The PDK used here is IHP SG13G2 with a modified .lib file: the timing, capacitance and power values were changed, while the .lef, .gds and wire RC files are unchanged. All results below are for the modified .lib, and differ from what the original PDK gives.

==> config.mk <==
export PLATFORM = ihp-sg13g2
export DESIGN_NAME = rst_seq
export DESIGN_NICKNAME = d
export VERILOG_FILES = /design/src/rtl/rst_seq.sv
export SDC_FILE = /design/constraint.sdc
export NUM_CORES = 1
export LEC_CHECK = 0
export BUFFER_PORTS_ARGS = -buffer_cell sg13g2_buf_2
export CORE_MARGIN = 25
export CORE_UTILIZATION = 58
export CTS_CLUSTER_DIAMETER = 150
export DETAILED_ROUTE_END_ITERATION = 7
export LIB_FILES = /design/modified/sg13g2_stdcell_typ_1p20V_25C.lib
export PLACE_DENSITY = 0.8
export SLEW_MARGIN = 20
export SYNTH_ARGS = -nofsm -noshare
export SYNTH_HDL_FRONTEND = slang
export SYNTH_SLANG_ARGS = --single-unit
==> constraint.sdc <==
create_clock -name clk -period 1.8 [get_ports clk]
set_input_delay 0.36 -clock clk [delete_from_list [all_inputs] [get_ports clk]]
set_output_delay 0.36 -clock clk [all_outputs]
set_load 0.01 [all_outputs]
==> src/rtl/rst_seq.sv <==
// rst_seq: sequenced multi-domain reset generator with a debounced button,
// software and trap triggers. rev 1.0
`default_nettype none

module rst_seq #(
  parameter int unsigned N_DOM    = 3,
  parameter int unsigned CNT_W    = 16,
  parameter int unsigned HOLD     = 16'hFFFF,
  parameter int unsigned GAP      = 16,
  parameter int unsigned DEB_CYC  = 8,
  parameter bit          TRAP_RST = 1'b1
) (
  input  logic             clk,
  input  logic             rst_n,
  input  logic             btn_rst,
  input  logic             sw_rst_req,
  input  logic             trap,
  output logic [N_DOM-1:0] dom_rst,
  output logic             rst_done,
  output logic [1:0]       rst_cause
);

  // Counters are loaded with N-1 and tested for zero before decrementing,
  // so the terminal edge lands exactly N edges after the load.
  localparam logic [CNT_W-1:0] HOLD_LD = CNT_W'(HOLD - 1);
  localparam logic [CNT_W-1:0] GAP_LD  = CNT_W'(GAP - 1);
  localparam logic [7:0]       DEB_MAX = 8'(DEB_CYC);

  typedef enum logic [1:0] {
    S_HOLD    = 2'd0,
    S_RELEASE = 2'd1,
    S_RUN     = 2'd2
  } state_t;

  state_t           state;
  logic [CNT_W-1:0] cnt;
  logic             btn_s1;
  logic             btn_s2;
  logic [7:0]       deb_cnt;
  logic             btn_trig;
  logic             run_trig;
  logic             accept;
  logic [N_DOM-1:0] next_dom;

  always_ff @(posedge clk) begin
    if (!rst_n) begin
      btn_s1  <= 1'b0;
      btn_s2  <= 1'b0;
      deb_cnt <= 8'd0;
    end else begin
      btn_s1 <= btn_rst;
      btn_s2 <= btn_s1;
      if (!btn_s2)
        deb_cnt <= 8'd0;
      else if (deb_cnt != DEB_MAX)
        deb_cnt <= deb_cnt + 8'd1;
    end
  end

  assign btn_trig = (deb_cnt == DEB_MAX);
  assign run_trig = (state == S_RUN) && (sw_rst_req || (TRAP_RST && trap));
  assign accept   = btn_trig || run_trig;
  // Shifting zeros in from the bottom releases domains strictly in ascending order.
  assign next_dom = dom_rst << 1;

  always_ff @(posedge clk) begin
    if (!rst_n) begin
      state     <= S_HOLD;
      cnt       <= HOLD_LD;
      dom_rst   <= '1;
      rst_done  <= 1'b0;
      rst_cause <= 2'b00;
    end else if (accept) begin
      state     <= S_HOLD;
      cnt       <= HOLD_LD;
      dom_rst   <= '1;
      rst_done  <= 1'b0;
      if (btn_trig)
        rst_cause <= 2'b01;
      else if (TRAP_RST && trap)
        rst_cause <= 2'b10;
      else
        rst_cause <= 2'b11;
    end else begin
      case (state)
        S_HOLD, S_RELEASE: begin
          if (cnt == '0) begin
            dom_rst <= next_dom;
            cnt     <= GAP_LD;
            if (next_dom == '0) begin
              state    <= S_RUN;
              rst_done <= 1'b1;
            end else begin
              state <= S_RELEASE;
            end
          end else begin
            cnt <= cnt - CNT_W'(1);
          end
        end
        S_RUN: ;
        default: state <= S_HOLD;
      endcase
    end
  end

endmodule

`default_nettype wire

==> ihp-sg13g2_excerpts/config.mk <==
# Excerpt of ihp-sg13g2/config.mk
# The design's config.mk overrides what is set with ?=.
export DONT_USE_CELLS += \
sg13g2_lgcp_1 \
sg13g2_sighold \
sg13g2_slgcp_1 \
sg13g2_dfrbp_2
export IO_PLACER_V ?= Metal2
export IO_PLACER_H ?= Metal3
export MIN_ROUTING_LAYER    ?= Metal2
export MAX_ROUTING_LAYER    ?= Metal5
==> ihp-sg13g2_excerpts/tech.lef <==
# Excerpt of ihp-sg13g2/lef/sg13g2_tech.lef
LAYER Metal1
  TYPE ROUTING ;
  DIRECTION HORIZONTAL ;
  PITCH 0.42 ;
  WIDTH 0.16 ;
END Metal1
LAYER Metal2
  TYPE ROUTING ;
  DIRECTION VERTICAL ;
  PITCH 0.48 ;
  WIDTH 0.20 ;
END Metal2
LAYER Metal3
  TYPE ROUTING ;
  DIRECTION HORIZONTAL ;
  PITCH 0.42 ;
  WIDTH 0.20 ;
END Metal3
LAYER Metal4
  TYPE ROUTING ;
  DIRECTION VERTICAL ;
  PITCH 0.48 ;
  WIDTH 0.20 ;
END Metal4
LAYER Metal5
  TYPE ROUTING ;
  DIRECTION HORIZONTAL ;
  PITCH 0.42 ;
  WIDTH 0.20 ;
END Metal5
# Excerpt of ihp-sg13g2/lef/sg13g2_stdcell.lef
SITE CoreSite
  CLASS CORE ;
  SIZE 0.48 BY 3.78 ;
END CoreSite
==> ihp-sg13g2_excerpts/setRC.tcl <==
# Excerpt of ihp-sg13g2/setRC.tcl
# kohm/um and pF/um, for estimates until the routed wires are extracted.
set_layer_rc -layer Metal2 -resistance 2.53519E-03 -capacitance 1.69121E-04
set_layer_rc -layer Metal3 -resistance 1.54329E-03 -capacitance 1.82832E-04
set_layer_rc -layer Metal4 -resistance 6.31424E-04 -capacitance 1.66454E-04
set_layer_rc -layer Metal5 -resistance 6.84051E-04 -capacitance 8.57431E-05
set_wire_rc -signal -resistance 2.07259E-03 -capacitance 1.73072E-04
set_wire_rc -clock -resistance 2.48603E-03 -capacitance 1.44812E-04
==> ihp-sg13g2_excerpts/modified/cells.lib <==
/* modified .lib: these are not the original PDK's values */
/* An excerpt, not the whole library; the values are the modified ones that the flow read. It holds,
   for a selection of cell families, the type with the most total area after synthesis of the first
   run. Some cells of the worst setup path after layout of the first run are included. Some of that
   path's arcs have their delay table, with only the index points near the path's slews and loads.
   The other tables are samples, cut to their first index points. Other cells, attributes and tables
   are omitted. */
/* /design/modified/sg13g2_stdcell_typ_1p20V_25C.lib (modified) */
library (sg13g2_stdcell_typ_1p20V_25C) {
  delay_model : table_lookup;
  capacitive_load_unit (1,pf);
  leakage_power_unit : "1pW";
  time_unit : "1ns";
  voltage_unit : "1V";
  input_threshold_pct_fall : 50;
  input_threshold_pct_rise : 50;
  nom_voltage : 1.2;
  output_threshold_pct_fall : 50;
  output_threshold_pct_rise : 50;
  slew_lower_threshold_pct_fall : 20;
  slew_lower_threshold_pct_rise : 20;
  slew_upper_threshold_pct_fall : 80;
  slew_upper_threshold_pct_rise : 80;
  power_lut_template (POWER_7x7ds1) {
    variable_1 : input_transition_time;
    variable_2 : total_output_net_capacitance;
  }
  lu_table_template (TIMING_DELAY_7x7ds1) {
    variable_1 : input_net_transition;
    variable_2 : total_output_net_capacitance;
  }
  power_lut_template (passive_POWER_7x1ds1) {
    variable_1 : input_transition_time;
  }
  cell (sg13g2_a21oi_1) {
    area : 9.072;
    cell_leakage_power : 75.5548;
    pin (Y) {
      direction : "output";
      function : "!((A1*A2)+B1)";
      timing () {
        related_pin : "A1";
        timing_sense : negative_unate;
        timing_type : combinational;
        cell_rise (TIMING_DELAY_7x7ds1) {
          index_1 ("0.0186, 0.0966, 0.174");
          index_2 ("0.001, 0.0234");
          values ( \
            "0.0853766, 0.325239", \
            "0.132219, 0.384315", \
            "0.157861, 0.433983" \
          );
        }
      }
    }
    pin (A1) {
      direction : "input";
      capacitance : 0.00298378;
    }
    pin (A2) {
      direction : "input";
      capacitance : 0.003019;
    }
    pin (B1) {
      direction : "input";
      capacitance : 0.00284951;
    }
  }
  cell (sg13g2_and4_1) {
    area : 14.5152;
    cell_leakage_power : 68.359;
    pin (X) {
      direction : "output";
      function : "(A*B*C*D)";
      timing () {
        related_pin : "A";
        timing_sense : positive_unate;
        timing_type : combinational;
        cell_rise (TIMING_DELAY_7x7ds1) {
          index_1 ("0.0186, 0.0966, 0.174");
          index_2 ("0.001, 0.0234, 0.039");
          values ( \
            "0.124023, 0.214348, 0.264018", \
            "0.156807, 0.24788, 0.297461", \
            "0.183583, 0.275656, 0.325567" \
          );
        }
      }
    }
    pin (A) {
      direction : "input";
      capacitance : 0.00196691;
    }
    pin (B) {
      direction : "input";
      capacitance : 0.00207151;
    }
    pin (C) {
      direction : "input";
      capacitance : 0.00206769;
    }
    pin (D) {
      direction : "input";
      capacitance : 0.00207429;
    }
  }
  cell (sg13g2_buf_2) {
    area : 9.072;
    cell_leakage_power : 147.051;
    pin (X) {
      direction : "output";
      function : "A";
      timing () {
        related_pin : "A";
        timing_sense : positive_unate;
        timing_type : combinational;
        cell_fall (TIMING_DELAY_7x7ds1) {
          index_1 ("0.3294, 0.6408");
          index_2 ("0.001, 0.0468");
          values ( \
            "0.260121, 0.376853", \
            "0.33662, 0.467971" \
          );
        }
      }
    }
    pin (A) {
      direction : "input";
      capacitance : 0.00220018;
    }
  }
  cell (sg13g2_dfrbpq_1) {
    area : 48.9888;
    cell_leakage_power : 413.518;
    pin (Q) {
      direction : "output";
      function : "IQ";
    }
    pin (CLK) {
      direction : "input";
      capacitance : 0.00246502;
      internal_power () {
        rise_power (passive_POWER_7x1ds1) {
          index_1 ("0.0186, 0.0966");
          values ( \
            "0.00762229, 0.00735574" \
          );
        }
      }
    }
    pin (D) {
      direction : "input";
      capacitance : 0.00126346;
    }
    pin (RESET_B) {
      direction : "input";
      capacitance : 0.00452713;
    }
    ff (IQ,IQN) {
      clear : "RESET_B'";
      clocked_on : "CLK";
      next_state : "D";
    }
  }
  cell (sg13g2_dfrbpq_2) {
    area : 50.8032;
    pin (Q) {
      direction : "output";
      function : "IQ";
      timing () {
        related_pin : "CLK";
        timing_sense : non_unate;
        timing_type : rising_edge;
        cell_fall (TIMING_DELAY_7x7ds1) {
          index_1 ("0.0186, 0.0966");
          index_2 ("0.001, 0.0468");
          values ( \
            "0.228511, 0.313962", \
            "0.279991, 0.365343" \
          );
        }
      }
    }
    pin (CLK) {
      direction : "input";
      capacitance : 0.00247336;
    }
    pin (D) {
      direction : "input";
      capacitance : 0.00126672;
    }
    pin (RESET_B) {
      direction : "input";
      capacitance : 0.00456634;
    }
    ff (IQ,IQN) {
      clear : "RESET_B'";
      clocked_on : "CLK";
      next_state : "D";
    }
  }
  cell (sg13g2_inv_1) {
    area : 5.4432;
    cell_leakage_power : 31.5016;
    pin (Y) {
      direction : "output";
      function : "!(A)";
      timing () {
        related_pin : "A";
        timing_sense : negative_unate;
        timing_type : combinational;
        cell_rise (TIMING_DELAY_7x7ds1) {
          index_1 ("0.0186, 0.0966");
          index_2 ("0.001, 0.0234, 0.039");
          values ( \
            "0.0238551, 0.0984804, 0.148639", \
            "0.0462067, 0.14776, 0.199917" \
          );
        }
      }
    }
    pin (A) {
      direction : "input";
      capacitance : 0.00220794;
    }
  }
  cell (sg13g2_nand3_1) {
    area : 9.072;
    cell_leakage_power : 41.8487;
    pin (Y) {
      direction : "output";
      function : "!(A*B*C)";
    }
    pin (A) {
      direction : "input";
      capacitance : 0.0024478;
    }
    pin (B) {
      direction : "input";
      capacitance : 0.00255807;
    }
    pin (C) {
      direction : "input";
      capacitance : 0.00253229;
    }
  }
  cell (sg13g2_nand3b_1) {
    area : 12.7008;
    pin (Y) {
      direction : "output";
      function : "!(!A_N*B*C)";
      timing () {
        related_pin : "A_N";
        timing_sense : positive_unate;
        timing_type : combinational;
        cell_rise (TIMING_DELAY_7x7ds1) {
          index_1 ("0.0966, 0.174, 0.3294");
          index_2 ("0.001, 0.0234");
          values ( \
            "0.137821, 0.239572", \
            "0.170949, 0.27339", \
            "0.218097, 0.322987" \
          );
        }
      }
    }
    pin (A_N) {
      direction : "input";
      capacitance : 0.00188918;
    }
    pin (B) {
      direction : "input";
      capacitance : 0.00252713;
    }
    pin (C) {
      direction : "input";
      capacitance : 0.00254136;
    }
  }
  cell (sg13g2_nand4_1) {
    area : 10.8864;
    pin (Y) {
      direction : "output";
      function : "!(A*B*C*D)";
      timing () {
        related_pin : "D";
        timing_sense : negative_unate;
        timing_type : combinational;
        cell_fall (TIMING_DELAY_7x7ds1) {
          index_1 ("0.174, 0.3294");
          index_2 ("0.001, 0.0234, 0.039");
          values ( \
            "0.19734, 0.48896, 0.681539", \
            "0.237884, 0.552263, 0.749685" \
          );
        }
      }
    }
    pin (A) {
      direction : "input";
      capacitance : 0.00244038;
    }
    pin (B) {
      direction : "input";
      capacitance : 0.00255879;
    }
    pin (C) {
      direction : "input";
      capacitance : 0.00257471;
    }
    pin (D) {
      direction : "input";
      capacitance : 0.00254944;
    }
  }
  cell (sg13g2_nor2_1) {
    area : 7.2576;
    cell_leakage_power : 72.9727;
    pin (Y) {
      direction : "output";
      function : "!(A+B)";
      internal_power () {
        related_pin : "B";
        rise_power (POWER_7x7ds1) {
          index_1 ("0.0186, 0.0966");
          index_2 ("0.001, 0.0234");
          values ( \
            "0.00139557, 0.0016566", \
            "0.00134345, 0.00149835" \
          );
        }
      }
    }
    pin (A) {
      direction : "input";
      capacitance : 0.00307109;
    }
    pin (B) {
      direction : "input";
      capacitance : 0.00294825;
    }
  }
  cell (sg13g2_nor4_2) {
    area : 21.7728;
    pin (Y) {
      direction : "output";
      function : "!(A+B+C+D)";
      timing () {
        related_pin : "B";
        timing_sense : negative_unate;
        timing_type : combinational;
        cell_rise (TIMING_DELAY_7x7ds1) {
          index_1 ("0.0186, 0.0966, 0.174");
          index_2 ("0.001, 0.0468, 0.078");
          values ( \
            "0.151091, 0.541317, 0.803327", \
            "0.187116, 0.579229, 0.841763", \
            "0.210563, 0.609382, 0.872471" \
          );
        }
      }
      timing () {
        related_pin : "C";
        timing_sense : negative_unate;
        timing_type : combinational;
        cell_rise (TIMING_DELAY_7x7ds1) {
          index_1 ("0.0966, 0.174");
          index_2 ("0.001, 0.0468");
          values ( \
            "0.163534, 0.557533", \
            "0.186134, 0.592022" \
          );
        }
      }
    }
    pin (A) {
      direction : "input";
      capacitance : 0.00581647;
    }
    pin (B) {
      direction : "input";
      capacitance : 0.00577433;
    }
    pin (C) {
      direction : "input";
      capacitance : 0.00572878;
    }
    pin (D) {
      direction : "input";
      capacitance : 0.00558931;
    }
  }
  cell (sg13g2_o21ai_1) {
    area : 9.072;
    cell_leakage_power : 101.312;
    pin (Y) {
      direction : "output";
      function : "!((A1+A2)*B1)";
      timing () {
        related_pin : "A1";
        timing_sense : negative_unate;
        timing_type : combinational;
        cell_rise (TIMING_DELAY_7x7ds1) {
          index_1 ("0.0186, 0.0966, 0.174");
          index_2 ("0.001, 0.0234, 0.039");
          values ( \
            "0.0808782, 0.270589, 0.400491", \
            "0.115371, 0.309799, 0.440043", \
            "0.1378, 0.343356, 0.474077" \
          );
        }
      }
      internal_power () {
        related_pin : "B1";
        rise_power (POWER_7x7ds1) {
          index_1 ("0.0186, 0.0966");
          index_2 ("0.001, 0.0234, 0.039");
          values ( \
            "0.00150174, 0.00195714, 0.00195038", \
            "0.00136574, 0.00174785, 0.0017824" \
          );
        }
      }
    }
    pin (A1) {
      direction : "input";
      capacitance : 0.00279839;
    }
    pin (A2) {
      direction : "input";
      capacitance : 0.0027727;
    }
    pin (B1) {
      direction : "input";
      capacitance : 0.00266399;
    }
  }
  cell (sg13g2_or2_1) {
    area : 9.072;
    cell_leakage_power : 82.7244;
    pin (X) {
      direction : "output";
      function : "(A+B)";
      timing () {
        related_pin : "A";
        timing_sense : positive_unate;
        timing_type : combinational;
        cell_rise (TIMING_DELAY_7x7ds1) {
          index_1 ("0.0186, 0.0966");
          index_2 ("0.001, 0.0234");
          values ( \
            "0.0901867, 0.195746", \
            "0.149649, 0.256045" \
          );
        }
      }
    }
    pin (A) {
      direction : "input";
      capacitance : 0.00251812;
    }
    pin (B) {
      direction : "input";
      capacitance : 0.00234306;
    }
  }
  cell (sg13g2_tiehi) {
    area : 7.2576;
    cell_leakage_power : 27.8717;
    pin (L_HI) {
      direction : "output";
      function : "1";
    }
  }
  cell (sg13g2_xor2_1) {
    area : 14.5152;
    cell_leakage_power : 120.131;
    pin (X) {
      direction : "output";
      function : "(A^B)";
      timing () {
        related_pin : "A";
        timing_sense : non_unate;
        timing_type : combinational;
        cell_rise (TIMING_DELAY_7x7ds1) {
          index_1 ("0.0186, 0.0966, 0.174");
          index_2 ("0.001, 0.0234, 0.039");
          values ( \
            "0.0681224, 0.221174, 0.325998", \
            "0.101314, 0.25957, 0.364735", \
            "0.121626, 0.291891, 0.397937" \
          );
        }
      }
    }
    pin (A) {
      direction : "input";
      capacitance : 0.00419405;
    }
    pin (B) {
      direction : "input";
      capacitance : 0.003749;
    }
  }
}
Results with the modified .lib:
# Word-level counts from Yosys, hierarchy flattened
# Index checks and enable logic that the tools add are counted.
# word_totals
ff_bits,34
inputBits,5
out_inout_bits,6
wordCells,35
# op_classes
n_addsub,2
eq_ne,5
muxes,6
bitwise,2
n_reduce_logical,12
# op_table
operator,count
$logic_not 16->1,1
$mux 16,1
$sub 16x1->16 const B,1
$add 8x1->8 const B,1
$eq 8x4->1 const B,1
$ne 8x4->1 const B,1
$mux 2,3
$reduce_and 2->1,3
$pmux 2 s2,1
$reduce_or 2->1,2
$logic_not 3->1,1
$reduce_and 3->1,1
$eq 2x1->1 const B,1
$eq 2x2->1 const B,1
$logic_not 2->1,1
$logic_or 1x1->1,2
$ne 2x2->1 const B,1
$not 1->1,2
$logic_and 1x1->1,1
$mux 1,1

# Longest topological paths before layout
# Gate-level depths: netlist of the first run.
# depth
word_depth,4
depth_mapped,6

# Worst setup path after synthesis of the first run
# Ideal clock, no wire load.
# synth_path
kind,reg-to-reg
startpoint,reg state[1]
endpoint,reg cnt[14]
arrival_time_ns,1.494
t_required_ns,1.626
path_slack_ns,0.131
path_stages_with_launch,6
n_path_buf,1
period_less_slack_ns,1.669
cell_sequence,dfrbpq_1 > nor4_2 > nand4_1 > buf_4 > nor4_2 > nand3b_1
# synth_between
elab_chain_len,4
word_cells_on_any_way,7
cone_classes,eq/ne (2); reduce/logical (5)
# synth_lines
element,line_no,rtl
"start, declared",35,state_t state;
"start signal, assigned",68,state <= S_HOLD;
"start signal, assigned",74,state <= S_HOLD;
"start signal, assigned",91,state <= S_RUN;
$eq 2x2->1,61,assign run_trig = (state == S_RUN) && (sw_rst_req || (TRAP_RST && trap));
$logic_and 1x1->1,61,
$logic_or 1x1->1,62,assign accept = btn_trig || run_trig;
$reduce_or 2->1 (no source line),n/a,
"end signal, assigned",97,cnt <= cnt - CNT_W'(1);
"end, declared",36,logic [CNT_W-1:0] cnt;
# Several ways; a longest one is shown, not always the timed one.
# A chain may end at the register's enable or synchronous reset.

# Final worst setup path of the first run
# layout_path
startpoint,reg cnt[7]
endpoint,reg cnt[14]
# layout_between
elab_chain_len,2
word_cells_on_any_way,3
cone_classes,add/sub (1); mux (1); reduce/logical (1)
# layout_lines
element,line_no,rtl
$sub 16x1->16 / $logic_not 16->1 (equally long branches),"97, 87",
$mux 16 *,87,if (cnt == '0) begin
# Every way passes the cells marked *; elsewhere a longest branch is shown, timed or not.

# Use of the excerpt's cells after synthesis of the first run
# synth_cell_usage
cell,count,area_um2
dfrbpq_1,34,1665.6
o21ai_1,16,145.2
nor2_1,17,123.4
nand3_1,13,117.9
xor2_1,8,116.1
a21oi_1,7,63.5
nand3b_1,5,63.5
nand4_1,4,43.5
nor4_2,2,43.5
or2_1,4,36.3
inv_1,6,32.7
and4_1,2,29.0
buf_2,2,18.1
tiehi,1,7.3
other types (15),38,399.2
all cells,159,2904.9

# Slew, load and delay along the final worst setup path of the first run
# Loads are pin plus wire capacitance. Wire resistance can move a delay away from a plain table lookup.
# layout_launch
kind,reg-to-reg
launch_clk_at_ns,0.3867
# layout_arcs
cell,pins,edges,wire_delay_in_ns,in_slew_ns,fanout,output_load_pF,cell_delay_ns,out_arrival_ns
dfrbpq_2,CLK -> Q,rise -> fall,0.0000,0.0706,3,0.0190,0.2964,0.6832
nor4_2,B -> Y,fall -> rise,0.0001,0.0573,2,0.0071,0.2211,0.9043
nand4_1,D -> Y,rise -> fall,0.0001,0.1763,4,0.0162,0.3955,1.2999
buf_2,A -> X,fall -> fall,0.0002,0.3430,6,0.0262,0.3278,1.6279
nor4_2,C -> Y,fall -> rise,0.0003,0.1026,1,0.0026,0.1788,1.8069
nand3b_1,A_N -> Y,rise -> rise,0.0000,0.1334,1,0.0018,0.1571,1.9641
# layout_path_end
arrival_time_ns,1.9641
t_required_ns,2.0264
path_slack_ns,0.0623

Results with the modified .lib:
==> impl_summary.txt, run 1 <==
----------------------------------------------------
[Critical path]
  Endpoint type of the worst setup path ... flop
  Critical setup path kind ... reg -> reg
  Worst EP required ... between 2000 and 2500 ps
  Nature of the critical path startpoint ... flop
  Arrival time worst endpoint ... about 2000 ps
  Max FO, Critical Path ... 6

[Floorplan]
  Well Taps ... 0
  Die Span X ... about 120 um
  Die H ... 120.8 um
  Io pins ... 11
  Total core area ... 0.004768 sq mm
  Starting density of the core ... 0.6092
  Number of standard-cell rows in the floorplan ... 18
  Overall die area ... 0.01459 sq mm

[STA]
  Part of the cycle the worst path needs ... 0.9654
  Setup skew after layout ... about 8.6 ps
  Post-layout minimum cycle time ... 1738 ps
  Slew of the pin with the lowest slew margin ... between 300 and 400 ps
  Pins Over Slew Limit ... 0
  Max Freq ... 575.5 MHz
  Final-report setup violation count ... 0
  Final Hold Vio Count ... 0
  Max-slew headroom at the worst pin ... 0.8632
  Total negative slack for setup checks ... 0 ps
  RSZ-0062 raised after global routing ... yes
  Number of max-fanout violations in the final report ... 0

[Cells and area]
  Number of standard cells in the final layout excluding fillers ... 228
  Total number of nets in the final design ... 229
  Proportion of layout cells with a drive suffix above 1 ... 0.1535
  Diode count ... 0
  Layout fillers ... roughly 230
  Layout overhead on the synthesized area ... 20.74%

[Clocking]
  CTS H-tree lvls ... 3
  Clock root buffer ... buf_4
  Num Clock Sinks ... 34
  Number of buffers on the longest clock path ... 2
  Clock tree from TritonCTS ... built
  Insertion delay of the later-clocked pin in the worst-skew pair ... 390 ps
  Total of hold buffers inserted after clock tree synthesis ... 0
  Number of buffers inserted during clock tree synthesis ... 9
  Clock-pin transition on the worst setup and hold timing paths ... 70 ps

[Routing]
  Routed length per placed instance ... 19.34 um
  Iteration-0 DRC Markers ... 81
  Average vias per placed instance ... 5.443
  Total vias in the final route ... 1241
  Wirelength, routed ... between 4000 and 5000 um
  Final routed DRC violation total ... 0
  Metal4 wire length ... 155 um
  Final antenna-violating net count ... 0
  Metal2 wire length ... 2731 um
  Sum of Metal3 wire segment lengths after detailed routing ... 1523 um
  Pre-antenna DRT Iters ... 4

[Global routing]
  Global route total overflow ... 0
  Number of antenna violations at the first check in global routing ... 0
  Global-route wire length before repair ... about 7400 um
  Maximum number of pins on one net before global-route repair ... 9
  Via count of the first global-routing pass ... between 1000 and 1500
  Total GRT Usage ... 0.04631

[Synth]
  Commonest cells post-synth ... dfrbpq_1, nor2_1, o21ai_1, nand3_1, nand2_1
  Mean cell area of the mapped netlist ... 18.27 sq um
  Sequential-to-total area share from yosys stat ... 0.5734
  Post-synth top area cell ... dfrbpq_1
  Number of flip-flops and latches in the synthesized netlist ... 34
  Number of warnings printed during yosys synthesis ... 1
  Count of unique library cells instantiated by Yosys ... 29
  Synth top area cells ... dfrbpq_1, o21ai_1, nor2_1, nand3_1, xor2_1
  Cell with the most instances after synthesis ... dfrbpq_1
  Instance count of the mapped netlist ... 159
  Prevailing post-synth register cell ... dfrbpq_1
  Cell area after synthesis ... between 0.002 and 0.003 sq mm
  Area share of the largest cell type after synthesis ... 0.5734

[Placement]
  Half-perimeter wire length after detailed placement ... between 3000 and 4000 um
  Gp weighted congestion ... 0.4666
  Number of placed instances, taps included ... 210
  PortBufs ... 10

[Pwr]
  Overall power after layout ... ~1000 uW
  Power Density ... 293.4 mW/mm^2
  Worst VDD drop ... 3.496 mV
  Leakage Power ... approximately 0.055 uW

[Status]
  Status ... finished clean

[Min path]
  Worst min-delay path category ... in -> reg

[Flow run]
  Max-Cap Viols ... 0

----------------------------------------------------
-- metal layers --
| metal | GRT usage | part of all wire | vias up |
|---|---|---|---|
| Metal5 | 0 | 0 | - |
| Metal4 | 0 | 0.035 | 0 |
| Metal3 | 0.05835 | 0.35 | 30 |
| Metal2 | 0.1367 | 0.62 | 533 |
| Metal1 | - | - | 678 |
-- critical path: stages, from the launching register on --
cell      delay, ps
dfrbpq_2        300
nor4_2          220
nand4_1         400
buf_2           330
nor4_2          180
nand3b_1        160
-- final cells by class --
cell class / instances / area, sq um / share of cell area
multi-input combinational: 114 / 1187 / 0.3383
inverter: 6 / 32.66 / 0.009312
timing repair buffer: 25 / 206.8 / 0.05898
clock inverter: 6 / 32.66 / 0.009312
sequential: 34 / 1671 / 0.4765
clock buffer: 9 / 130.6 / 0.03725
tie: 34 / 246.8 / 0.07036
-- registers in the layout, indices dropped and copies added, names as in the netlist --
register and count:
rst_done 1, btn_s2 1, dom_rst 3, state 2, btn_s1 1, cnt 16, deb_cnt 8, rst_cause 2
-- what timing repair did --
action,CTS,global route
resized for setup,0,8
setup endpoints to repair,1,19
gates cloned,0,0
hold endpoints to repair,0,0
setup buffers,0,3
pin swaps,1,5
-- stage by stage --
stage | hold WS (ps) | utilization | worst slack, ps | instance area, sq um
after global placement | 335.1 | 0.6895 | 88.64 | 3288
final | 186.3 | 0.7355 | 62.31 | 3507
after global routing | 162.6 | 0.7355 | -63.89 | 3507
after detailed placement | 345.2 | 0.6895 | 31.01 | 3288
after CTS | 176.3 | 0.7237 | 5.212 | 3451
after floorplan | 324.3 | - | 131.5 | 3144
-- cell families after synthesis --
group / Yosys count / share of synthesized area
other: 1 / 0.002498
flip-flops: 34 / 0.5734
AO/OA/AOI/OAI: 24 / 0.07620
XOR/XNOR: 14 / 0.06996
buffers and inverters: 10 / 0.02498
AND/OR/NAND/NOR: 76 / 0.2530
-- report_power, final --
part / internal, uW / switching (uW)
sequential: 669 / 4.60
clock: 163 / 163
combinational: 8.81 / 20.1
-- placed cells by master (no fill, tap or decap), drive strengths merged --
cell,netlist,final
a21o,1,1
and4,2,2
nand2,10,10
nand3b,5,5
xor2,8,8
and2,3,3
nor4,4,4
nor3,6,6
nor2,17,17
tiehi,1,34
o21ai,16,16
nor2b,2,2
or3,2,2
inv,6,12
nand2b,2,2
nand3,13,13
nand4,4,4
a21oi,7,7
xnor2,6,6
dfrbpq,34,34
or4,2,2
buf,4,34
or2,4,4
-- final timing paths --
path,from,slack (ps),depth (start not counted),endpoint
max reg2reg,cnt[7],60,5,cnt[14]
min reg2reg,btn_s1,370,1,btn_s2
max,cnt[7],60,5,cnt[14]
min,btn_rst,190,2,btn_s1
Power figures use the tool's default switching activity.
==> run 2: changes to the inputs <==
--- a/config.mk
+++ b/config.mk
@@ -5,10 +5,12 @@
 export SDC_FILE = /design/constraint.sdc
 export NUM_CORES = 1
 export LEC_CHECK = 0
+export ABC_AREA = 1
 export BUFFER_PORTS_ARGS = -buffer_cell sg13g2_buf_2
 export CORE_MARGIN = 25
 export CORE_UTILIZATION = 58
 export CTS_CLUSTER_DIAMETER = 150
+export CTS_CLUSTER_SIZE = 4
 export DETAILED_ROUTE_END_ITERATION = 7
 export LIB_FILES = /design/modified/sg13g2_stdcell_typ_1p20V_25C.lib
 export PLACE_DENSITY = 0.8
Results with the modified .lib:
==> run 2 against run 1 <==
  * The run now ends with setup timing unresolved
  * Power down 0.12%
  * Core utilization grew 2.3 points
  * Count of clock-buffer cells in the layout stayed put
  * Area after synthesis shrank 1.9%
  * Critical path depth grew 4
  * Flip-flop and latch count stayed put
  * Critical endpoint is now state[0]
  * Largest cell class unchanged
==> impl_summary.txt, run 2 <==
----------------------------------------------------
[Routing]
  Total vias in the final route ... 1291 (+4.0%)
  Pre-antenna DRT Iters ... 4 (unchanged)
  Routed length per placed instance ... 17.61 um (-9.0%)
  Iteration-0 DRC Markers ... 88 (+8.6%)
  Wirelength, routed ... 4473 um (+1.4%)
  Final routed DRC violation total ... 0 (unchanged)
  Final antenna-violating net count ... 0 (unchanged)
  Average vias per placed instance ... 5.083 (-6.6%)

[Clocking]
  Clock tree from TritonCTS ... built
  Number of buffers on the longest clock path ... 2 (unchanged)
  Clock-pin transition on the worst setup and hold timing paths ... 70 ps (about the same)
  Clock root buffer ... buf_4
  Insertion delay of the later-clocked pin in the worst-skew pair ... 390 ps (about the same)
  Number of buffers inserted during clock tree synthesis ... 9 (unchanged)
  Num Clock Sinks ... 34 (unchanged)
  CTS H-tree lvls ... 3 (unchanged)

[STA]
  Number of max-fanout violations in the final report ... 0 (unchanged)
  Post-layout minimum cycle time ... 2136 ps (+398.7 ps)
  Pins Over Slew Limit ... 0 (unchanged)
  Setup skew after layout ... 10.05 ps (+1.423 ps)
  Final Hold Vio Count ... 0 (unchanged)
  Total negative slack for setup checks ... -4837 ps (-4837 ps)
  Part of the cycle the worst path needs ... 1.187 (+0.2215)
  RSZ-0062 raised after global routing ... yes
  Max Freq ... 468.1 MHz (-19%)
  Final-report setup violation count ... 18 (+18)
  Slew of the pin with the lowest slew margin ... 368.4 ps (+25.41 ps)
  Max-slew headroom at the worst pin ... 0.8531 (-0.01013)
  Worst Slack Setup Final ... -336.4 ps (-398.7 ps)

[Synth]
  Xor and xnor area share after synthesis ... 0.06111 (-0.008849)
  Instance count of the mapped netlist ... 170 (+6.9%)
  Mean cell area of the mapped netlist ... 16.77 sq um (-8.2%)
  Portion of netlist area occupied by mux cells ... 0 (unchanged)
  Fraction of the mapped netlist area in simple logic gates ... 0.2196 (-0.03336)
  Share of the synthesized area in compound gates (AO/OA/AOI/OAI) ... 0.06493 (-0.01128)
  Number of warnings printed during yosys synthesis ... 1 (unchanged)
  Post-synth top area cell ... dfrbpq_1
  Combinational family with the most area after synthesis ... simple AND/OR/NAND/NOR gates
  Synth top area cells ... dfrbpq_1, inv_1, nor2_1, o21ai_1, nand2_1
  Area share of the largest cell type after synthesis ... 0.5843 (+0.01095)
  Cell with the most instances after synthesis ... dfrbpq_1
  Sequential-to-total area share from yosys stat ... 0.5843 (+0.01095)
  Cell area after synthesis ... 0.002850 sq mm (-1.9%)
  Prevailing post-synth register cell ... dfrbpq_1
  Count of unique library cells instantiated by Yosys ... 21 (-28%)
  Commonest cells post-synth ... dfrbpq_1, inv_1, nor2_1, nand2_1, o21ai_1
  Number of flip-flops and latches in the synthesized netlist ... 34 (unchanged)

[Critical path]
  Worst EP required ... 2010 ps (-20 ps)
  Startpoint of the worst setup timing path ... state[1]
  R2r worst-path depth ... 9 (+4)
  Crit path capture ... state[0]
  Nature of the critical path startpoint ... flop
  Register-to-Register Setup Slack ... -340 ps (-400 ps)
  Reg2reg start ... state[1]
  Endpoint of the most critical register-to-register path ... state[0]
  Number of buffer and inverter instances along the worst setup path ... 1 (unchanged)
  Max FO, Critical Path ... 4 (-2)
  Maximum single-stage delay on the critical path ... 300 ps (-100 ps)
  Cells along the critical path ... nor2_2 -> nand4_1 -> nor3_2 -> nand4_1 -> nor3_2 -> nand3_1 -> buf_2 -> o21ai_1 -> nor2b_1
  Critical setup path kind ... reg -> reg
  Slowest CP cell ... nand4_1
  Endpoint type of the worst setup path ... flop
  Path length in cells of the critical path ... 9 (+4)
  Category of cells accounting for the largest share of critical-path delay ... simple AND/OR/NAND/NOR gates
  Arrival time worst endpoint ... 2350 ps (+390 ps)

[Floorplan]
  Well Taps ... 0 (unchanged)
  Io pins ... 11 (unchanged)
  Die H ... 120.1 um (-0.55%)
  Total core area ... 0.004736 sq mm (-0.68%)
  Starting density of the core ... 0.6019 (-0.007293)
  Number of standard-cell rows in the floorplan ... 18 (unchanged)
  Overall die area ... 0.01443 sq mm (-1.1%)
  Die Span X ... 120.1 um (-0.55%)

[Global routing]
  Global-route wire length before repair ... 7387 um (+0.49%)
  Number of antenna violations at the first check in global routing ... 0 (unchanged)
  Total GRT Usage ... 0.04762 (+0.001305)
  Via count of the first global-routing pass ... 1261 (+4.6%)
  Global route total overflow ... 0 (unchanged)
  Maximum number of pins on one net before global-route repair ... 9 (unchanged)

[Cells and area]
  Number of standard cells in the final layout excluding fillers ... 254 (+11%)
  Total number of nets in the final design ... 255 (+11%)
  Largest register FFs ... 16 (unchanged)
  Commonest non-fill, non-tap cells in the layout ... tiehi, inv_1, dfrbpq_1
  Commonest non-fill, non-tap cell in the layout ... tiehi
  Diode count ... 0 (unchanged)
  Layout overhead on the synthesized area ... 26.10%
  Largest registers ... cnt x16, deb_cnt x8, dom_rst x3
  Most flop-heavy register ... cnt
  Proportion of layout cells with a drive suffix above 1 ... 0.1299 (-0.02359)

[Min path]
  Worst min-delay path category ... in -> reg

[Status]
  Violations in the final reports ... setup timing
  Status ... complete, but fails checks

[Pwr]
  Power Internal ... 842.2 uW (+0.18%)
  Worst VDD drop ... 2.647 mV (-24%)
  Sw power ... 185.4 uW (-1.4%)
  Switching Share ... 0.1804 (-0.002413)
  Portion of total power attributed to sequential cells ... 0.653 (about the same)
  Power Density ... 285.9 mW/mm^2 (-2.5%)
  Overall power after layout ... 1028 uW (-0.12%)
  Leakage Power ... 0.05588 uW (+1.2%)
  Power share of the clock group ... 0.315 (-0.002)
  Fraction of power consumed by combinational cells ... 0.032 (+0.004)

[Placement]
  Half-perimeter wire length after detailed placement ... 3471 um (+5.7%)
  Number of placed instances, taps included ... 234 (+11%)
  PortBufs ... 10 (unchanged)
  Gp weighted congestion ... 0.4879 (+4.6%)
  Placement Setup Slack ... -251.4 ps (-282.4 ps)

[Flow run]
  Max-Cap Viols ... 0 (unchanged)

----------------------------------------------------
## run 2: cell types whose count changed in the layout (fill, tap and decap cells not counted), sizes merged, moves of 5 or more
cell    before  now
nand2       10   17
inv         12   34
buf         34   48
nor3         6   11
nand3b       5    0
## run 2: power by group through the flow
stage	registers [uW]	clock network [uW]	logic, uW
final	671	323	33.2
after CTS	670	337	31.5
after floorplan	682	0	18.5
after detailed placement	683	0	31.2
after global routing	670	376	39.0
after global placement	682	0	29.5
## run 2: cell type report
cell class | count | area (sq um)
sequential | 34 | 1669
fill | 203 | 1141
multi-input combinational | 104 | 992.5
timing repair buffer | 39 | 368.3
tie | 34 | 246.8
inverter | 28 | 154.2
clock buffer | 9 | 130.6
clock inverter | 6 | 32.66
## run 2: cells by family after synthesis
| group | count (synthesis) |
|---|---|
| other cells | 1 |
| buf+inv | 31 |
| simple gates | 72 |
| xor+xnor | 12 |
| compound gates | 20 |
| flops | 34 |
## run 2: per-layer routing
metal   wire [um]  part of all wire  global-route usage
Metal5          0                 0                   0
Metal4        137             0.031                   0
Metal3       1732              0.39             0.06662
Metal2       2603              0.58              0.1317
## run 2: worst reg2reg max path, delay by kind of cell, from the launching register on
| family | cells | stage delay [ps] |
|---|---|---|
| AOI/OAI and AO/OA | 1 | 60 |
| buffers and inverters | 1 | 240 |
| DFF | 1 | 280 |
| and+or+nand+nor | 7 | 1400 |
## run 2: worst min path at each step
| stage | cells after the start | to | startpoint |
|---|---|---|---|
| after floorplan | 1 | btn_s2 | btn_s1 |
| after global placement | 1 | btn_s2 | btn_s1 |
| after detailed placement | 1 | btn_s2 | btn_s1 |
| after CTS | 2 | btn_s1 | btn_rst |
| after global routing | 2 | btn_s1 | btn_rst |
| final | 2 | btn_s1 | btn_rst |
## run 2: repair_timing
item / 4_1_cts / 5_1_grt
resized for setup: 5 / 4
setup buffers: 3 / 2
setup endpoints to repair: 18 / 19
pin swaps: 0 / 2
hold buffers: 0 / 0
## run 2: through the flow
| step | hold slack (ps) | area (sq um) | util |
|---|---|---|---|
| 2_1_floorplan | 324.3 | 3092 | - |
| 3_3_place_gp | 335.9 | 3322 | 0.7015 |
| 3_5_place_dp | 350.2 | 3322 | 0.7015 |
| 4_1_cts | 159.5 | 3554 | 0.7506 |
| 5_1_grt | 148.2 | 3594 | 0.7590 |
| 6_report | 177.6 | 3594 | 0.7590 |
==> run 3: changes to the inputs <==
--- a/config.mk
+++ b/config.mk
@@ -8,12 +8,13 @@
 export ABC_AREA = 1
 export BUFFER_PORTS_ARGS = -buffer_cell sg13g2_buf_2
 export CORE_MARGIN = 25
-export CORE_UTILIZATION = 58
+export CORE_UTILIZATION = 60
+export CTS_BUF_LIST = sg13g2_buf_8
 export CTS_CLUSTER_DIAMETER = 150
 export CTS_CLUSTER_SIZE = 4
 export DETAILED_ROUTE_END_ITERATION = 7
 export LIB_FILES = /design/modified/sg13g2_stdcell_typ_1p20V_25C.lib
-export PLACE_DENSITY = 0.8
+export PLACE_DENSITY = 0.83
 export SLEW_MARGIN = 20
 export SYNTH_ARGS = -nofsm -noshare
 export SYNTH_HDL_FRONTEND = slang
==> constraint.sdc (replaced) <==
create_clock -name clk -period 2.7 [get_ports clk]
set_input_delay 0.54 -clock clk [delete_from_list [all_inputs] [get_ports clk]]
set_output_delay 0.54 -clock clk [all_outputs]
set_load 0.01 [all_outputs]
Results with the modified .lib:
==> run 3 against run 2 <==
  * The flow now finishes without violations
  * Critical path depth stayed put
  * Clock skew fell by 5.4 ps
  * Routed wire length shrank 8.2%
  * Register-to-register slack improved by 640 ps
  * Worst hold slack better by 180 ps
  * Largest cell class unchanged
==> impl_summary.txt, run 3 (synthesis results as in run 2) <==
----------------------------------------------------
[Floorplan]
  Total core area ... 0.004380 sq mm (-7.5%)
  Overall die area ... 0.01414 sq mm (-2.0%)
  Die Span X ... 118.9 um (-0.98%)
  Number of standard-cell rows in the floorplan ... 17 (-1)
  Die H ... 118.9 um (-0.98%)
  Starting density of the core ... 0.6508 (+0.04887)
  Well Taps ... 0 (unchanged)
  Io pins ... 11 (unchanged)

[Cells and area]
  Total number of nets in the final design ... 232 (-9.0%)
  Layout overhead on the synthesized area ... 20.37%
  Largest register FFs ... 16 (unchanged)
  Diode count ... 0 (unchanged)
  Largest registers ... cnt x16, deb_cnt x8, dom_rst x3
  Commonest non-fill, non-tap cells in the layout ... dfrbpq_1, tiehi, inv_1
  Share of the core filled with cells in the final layout ... 0.7833 (+0.02434)
  Area of the multi-input gates ... 985.2 sq um (-0.73%)
  Finished Cell Area ... 0.003431 sq mm (-4.5%)
  Layout fillers ... 182 (-10%)
  Proportion of layout cells with a drive suffix above 1 ... 0.1082 (-0.02170)
  Register cell area after layout ... 0.001666 sq mm (-0.22%)
  Most flop-heavy register ... cnt

[Clocking]
  Number of buffers on the longest clock path ... 2 (unchanged)
  Number of buffers inserted during clock tree synthesis ... 9 (unchanged)
  Insertion delay of the later-clocked pin in the worst-skew pair ... 290 ps (-100 ps)
  Clock root buffer ... buf_8
  Post-CTS setup buffer count ... 0 (-3)
  Num Clock Sinks ... 34 (unchanged)
  Clock tree from TritonCTS ... built
  Total of hold buffers inserted after clock tree synthesis ... 0 (unchanged)
  Clock-pin transition on the worst setup and hold timing paths ... 40 ps (-30 ps)
  Number of gates given a new drive strength after cts ... 0 (-5)
  CTS H-tree lvls ... 3 (unchanged)

[Critical path]
  Critical setup path kind ... reg -> reg
  Category of cells accounting for the largest share of critical-path delay ... simple AND/OR/NAND/NOR gates
  Worst EP required ... 2810 ps (+800 ps)
  Number of buffer and inverter instances along the worst setup path ... 2 (+1)
  Nature of the critical path startpoint ... flop
  Endpoint type of the worst setup path ... flop
  Maximum single-stage delay on the critical path ... 330 ps (+30 ps)
  Max FO, Critical Path ... 8 (+4)
  Arrival time worst endpoint ... 2510 ps (+160 ps)
  Cells along the critical path ... nor2_2 -> nand4_1 -> nor3_2 -> nand4_1 -> nor3_2 -> nand3_1 -> inv_2 -> buf_1 -> o21ai_1
  Slowest CP cell ... nand4_1
  Register-to-Register Setup Slack ... 300 ps (+640 ps)

[Routing]
  Iteration-0 DRC Markers ... 69 (-22%)
  Wirelength, routed ... 4104 um (-8.2%)
  Average vias per placed instance ... 5.152 (+1.4%)
  Total vias in the final route ... 1190 (-7.8%)
  Final routed DRC violation total ... 0 (unchanged)
  Routed length per placed instance ... 17.77 um (+0.89%)
  Final antenna-violating net count ... 0 (unchanged)
  Pre-antenna DRT Iters ... 4 (unchanged)

[STA]
  Setup skew after layout ... 4.698 ps (-5.351 ps)
  Post-layout minimum cycle time ... 2397 ps (+261.1 ps)
  Number of max-fanout violations in the final report ... 0 (unchanged)
  Max-slew headroom at the worst pin ... 0.8702 (+0.01714)
  Total negative slack for setup checks ... 0 ps (+4837 ps)
  Part of the cycle the worst path needs ... 0.8880 (-0.2989)
  Worst Slack Setup Final ... 302.5 ps (+638.9 ps)
  Final hold slack ... 354.1 ps (+176.5 ps)
  Final-report setup violation count ... 0 (-18)
  RSZ-0062 raised after global routing ... no
  Pins Over Slew Limit ... 0 (unchanged)
  Slew of the pin with the lowest slew margin ... 325.4 ps (-42.97 ps)
  Max Freq ... 417.1 MHz (-11%)
  Final Hold Vio Count ... 0 (unchanged)

[Global routing]
  Maximum number of pins on one net before global-route repair ... 9 (unchanged)
  Global-route wire length before repair ... 7092 um (-4.0%)
  Global route total overflow ... 0 (unchanged)
  Total GRT Usage ... 0.04586 (-0.001756)
  Via count of the first global-routing pass ... 1246 (-1.2%)
  Number of antenna violations at the first check in global routing ... 0 (unchanged)

[Status]
  Status ... finished clean

[Placement]
  Gp weighted congestion ... 0.4648 (-4.7%)
  Half-perimeter wire length after detailed placement ... 3213 um (-7.4%)
  PortBufs ... 10 (unchanged)
  Placement Setup Slack ... 346.9 ps (+598.3 ps)
  Cell area after placement ... 0.003186 sq mm (-4.1%)

[Flow run]
  Max-Cap Viols ... 0 (unchanged)

[Pwr]
  Leakage Power ... 0.04943 uW (-12%)
  Portion of total power attributed to sequential cells ... 0.555 (-0.098)
  Switching Share ... 0.1782 (-0.002213)
  Fraction of power consumed by combinational cells ... 0.023 (-0.009)
  Power Internal ... 665.6 uW (-21%)
  Sw power ... 144.4 uW (-22%)
  Power share of the clock group ... 0.422 (+0.107)
  Power Density ... 236.1 mW/mm^2 (-17%)
  Worst VDD drop ... 0.8507 mV (-68%)

[Min path]
  Worst min-delay path category ... reg -> reg

----------------------------------------------------
run 3: changes by cell type in the layout (fill, tap and decap cells not counted), sizes merged:
cell	delta
buf	-23
run 3: final timing paths:
path / from / endpoint / cells after the start
max: state[1] / cnt[4] / 9
min: btn_s1 / btn_s2 / 1
max reg2reg: state[1] / cnt[4] / 9
min reg2reg: btn_s1 / btn_s2 / 1
run 3: layout make-up:
| cell class | count | share of cell area |
|---|---|---|
| repair buffers | 16 | 0.03913 |
| inverters | 28 | 0.04495 |
| flip-flops and latches | 34 | 0.4855 |
| tie cells | 34 | 0.07192 |
| multi-input cells | 104 | 0.2872 |
| clock inverters | 6 | 0.009519 |
| clock buffers | 9 | 0.06187 |
run 3: stage by stage:
| step | std cells | power (uW) |
|---|---|---|
| 6_report | 231 | 810.0 |
| 3_5_place_dp | 216 | 472.8 |
| 5_1_grt | 231 | 846.1 |
| 4_1_cts | 231 | 817.1 |
| 2_1_floorplan | 203 | 467.1 |
| 3_3_place_gp | 216 | 471.4 |
run 3: routing by layer:
| metal | vias to the layer above | GRT usage | routed length (um) |
|---|---|---|---|
| Metal4 | 0 | 0 | 150 |
| Metal2 | 503 | 0.1246 | 2305 |
| Metal5 | - | 0 | 0 |
| Metal3 | 39 | 0.06580 | 1648 |
| Metal1 | 648 | - | - |
run 3: power groups by stage:
stage / registers, uW / clock network, uW / logic, uW
2_1_floorplan: 455 / 0 / 12.3
3_3_place_gp: 455 / 0 / 16.1
3_5_place_dp: 455 / 0 / 17.3
4_1_cts: 449 / 350 / 17.6
5_1_grt: 449 / 375 / 21.9
6_report: 449 / 342 / 18.6
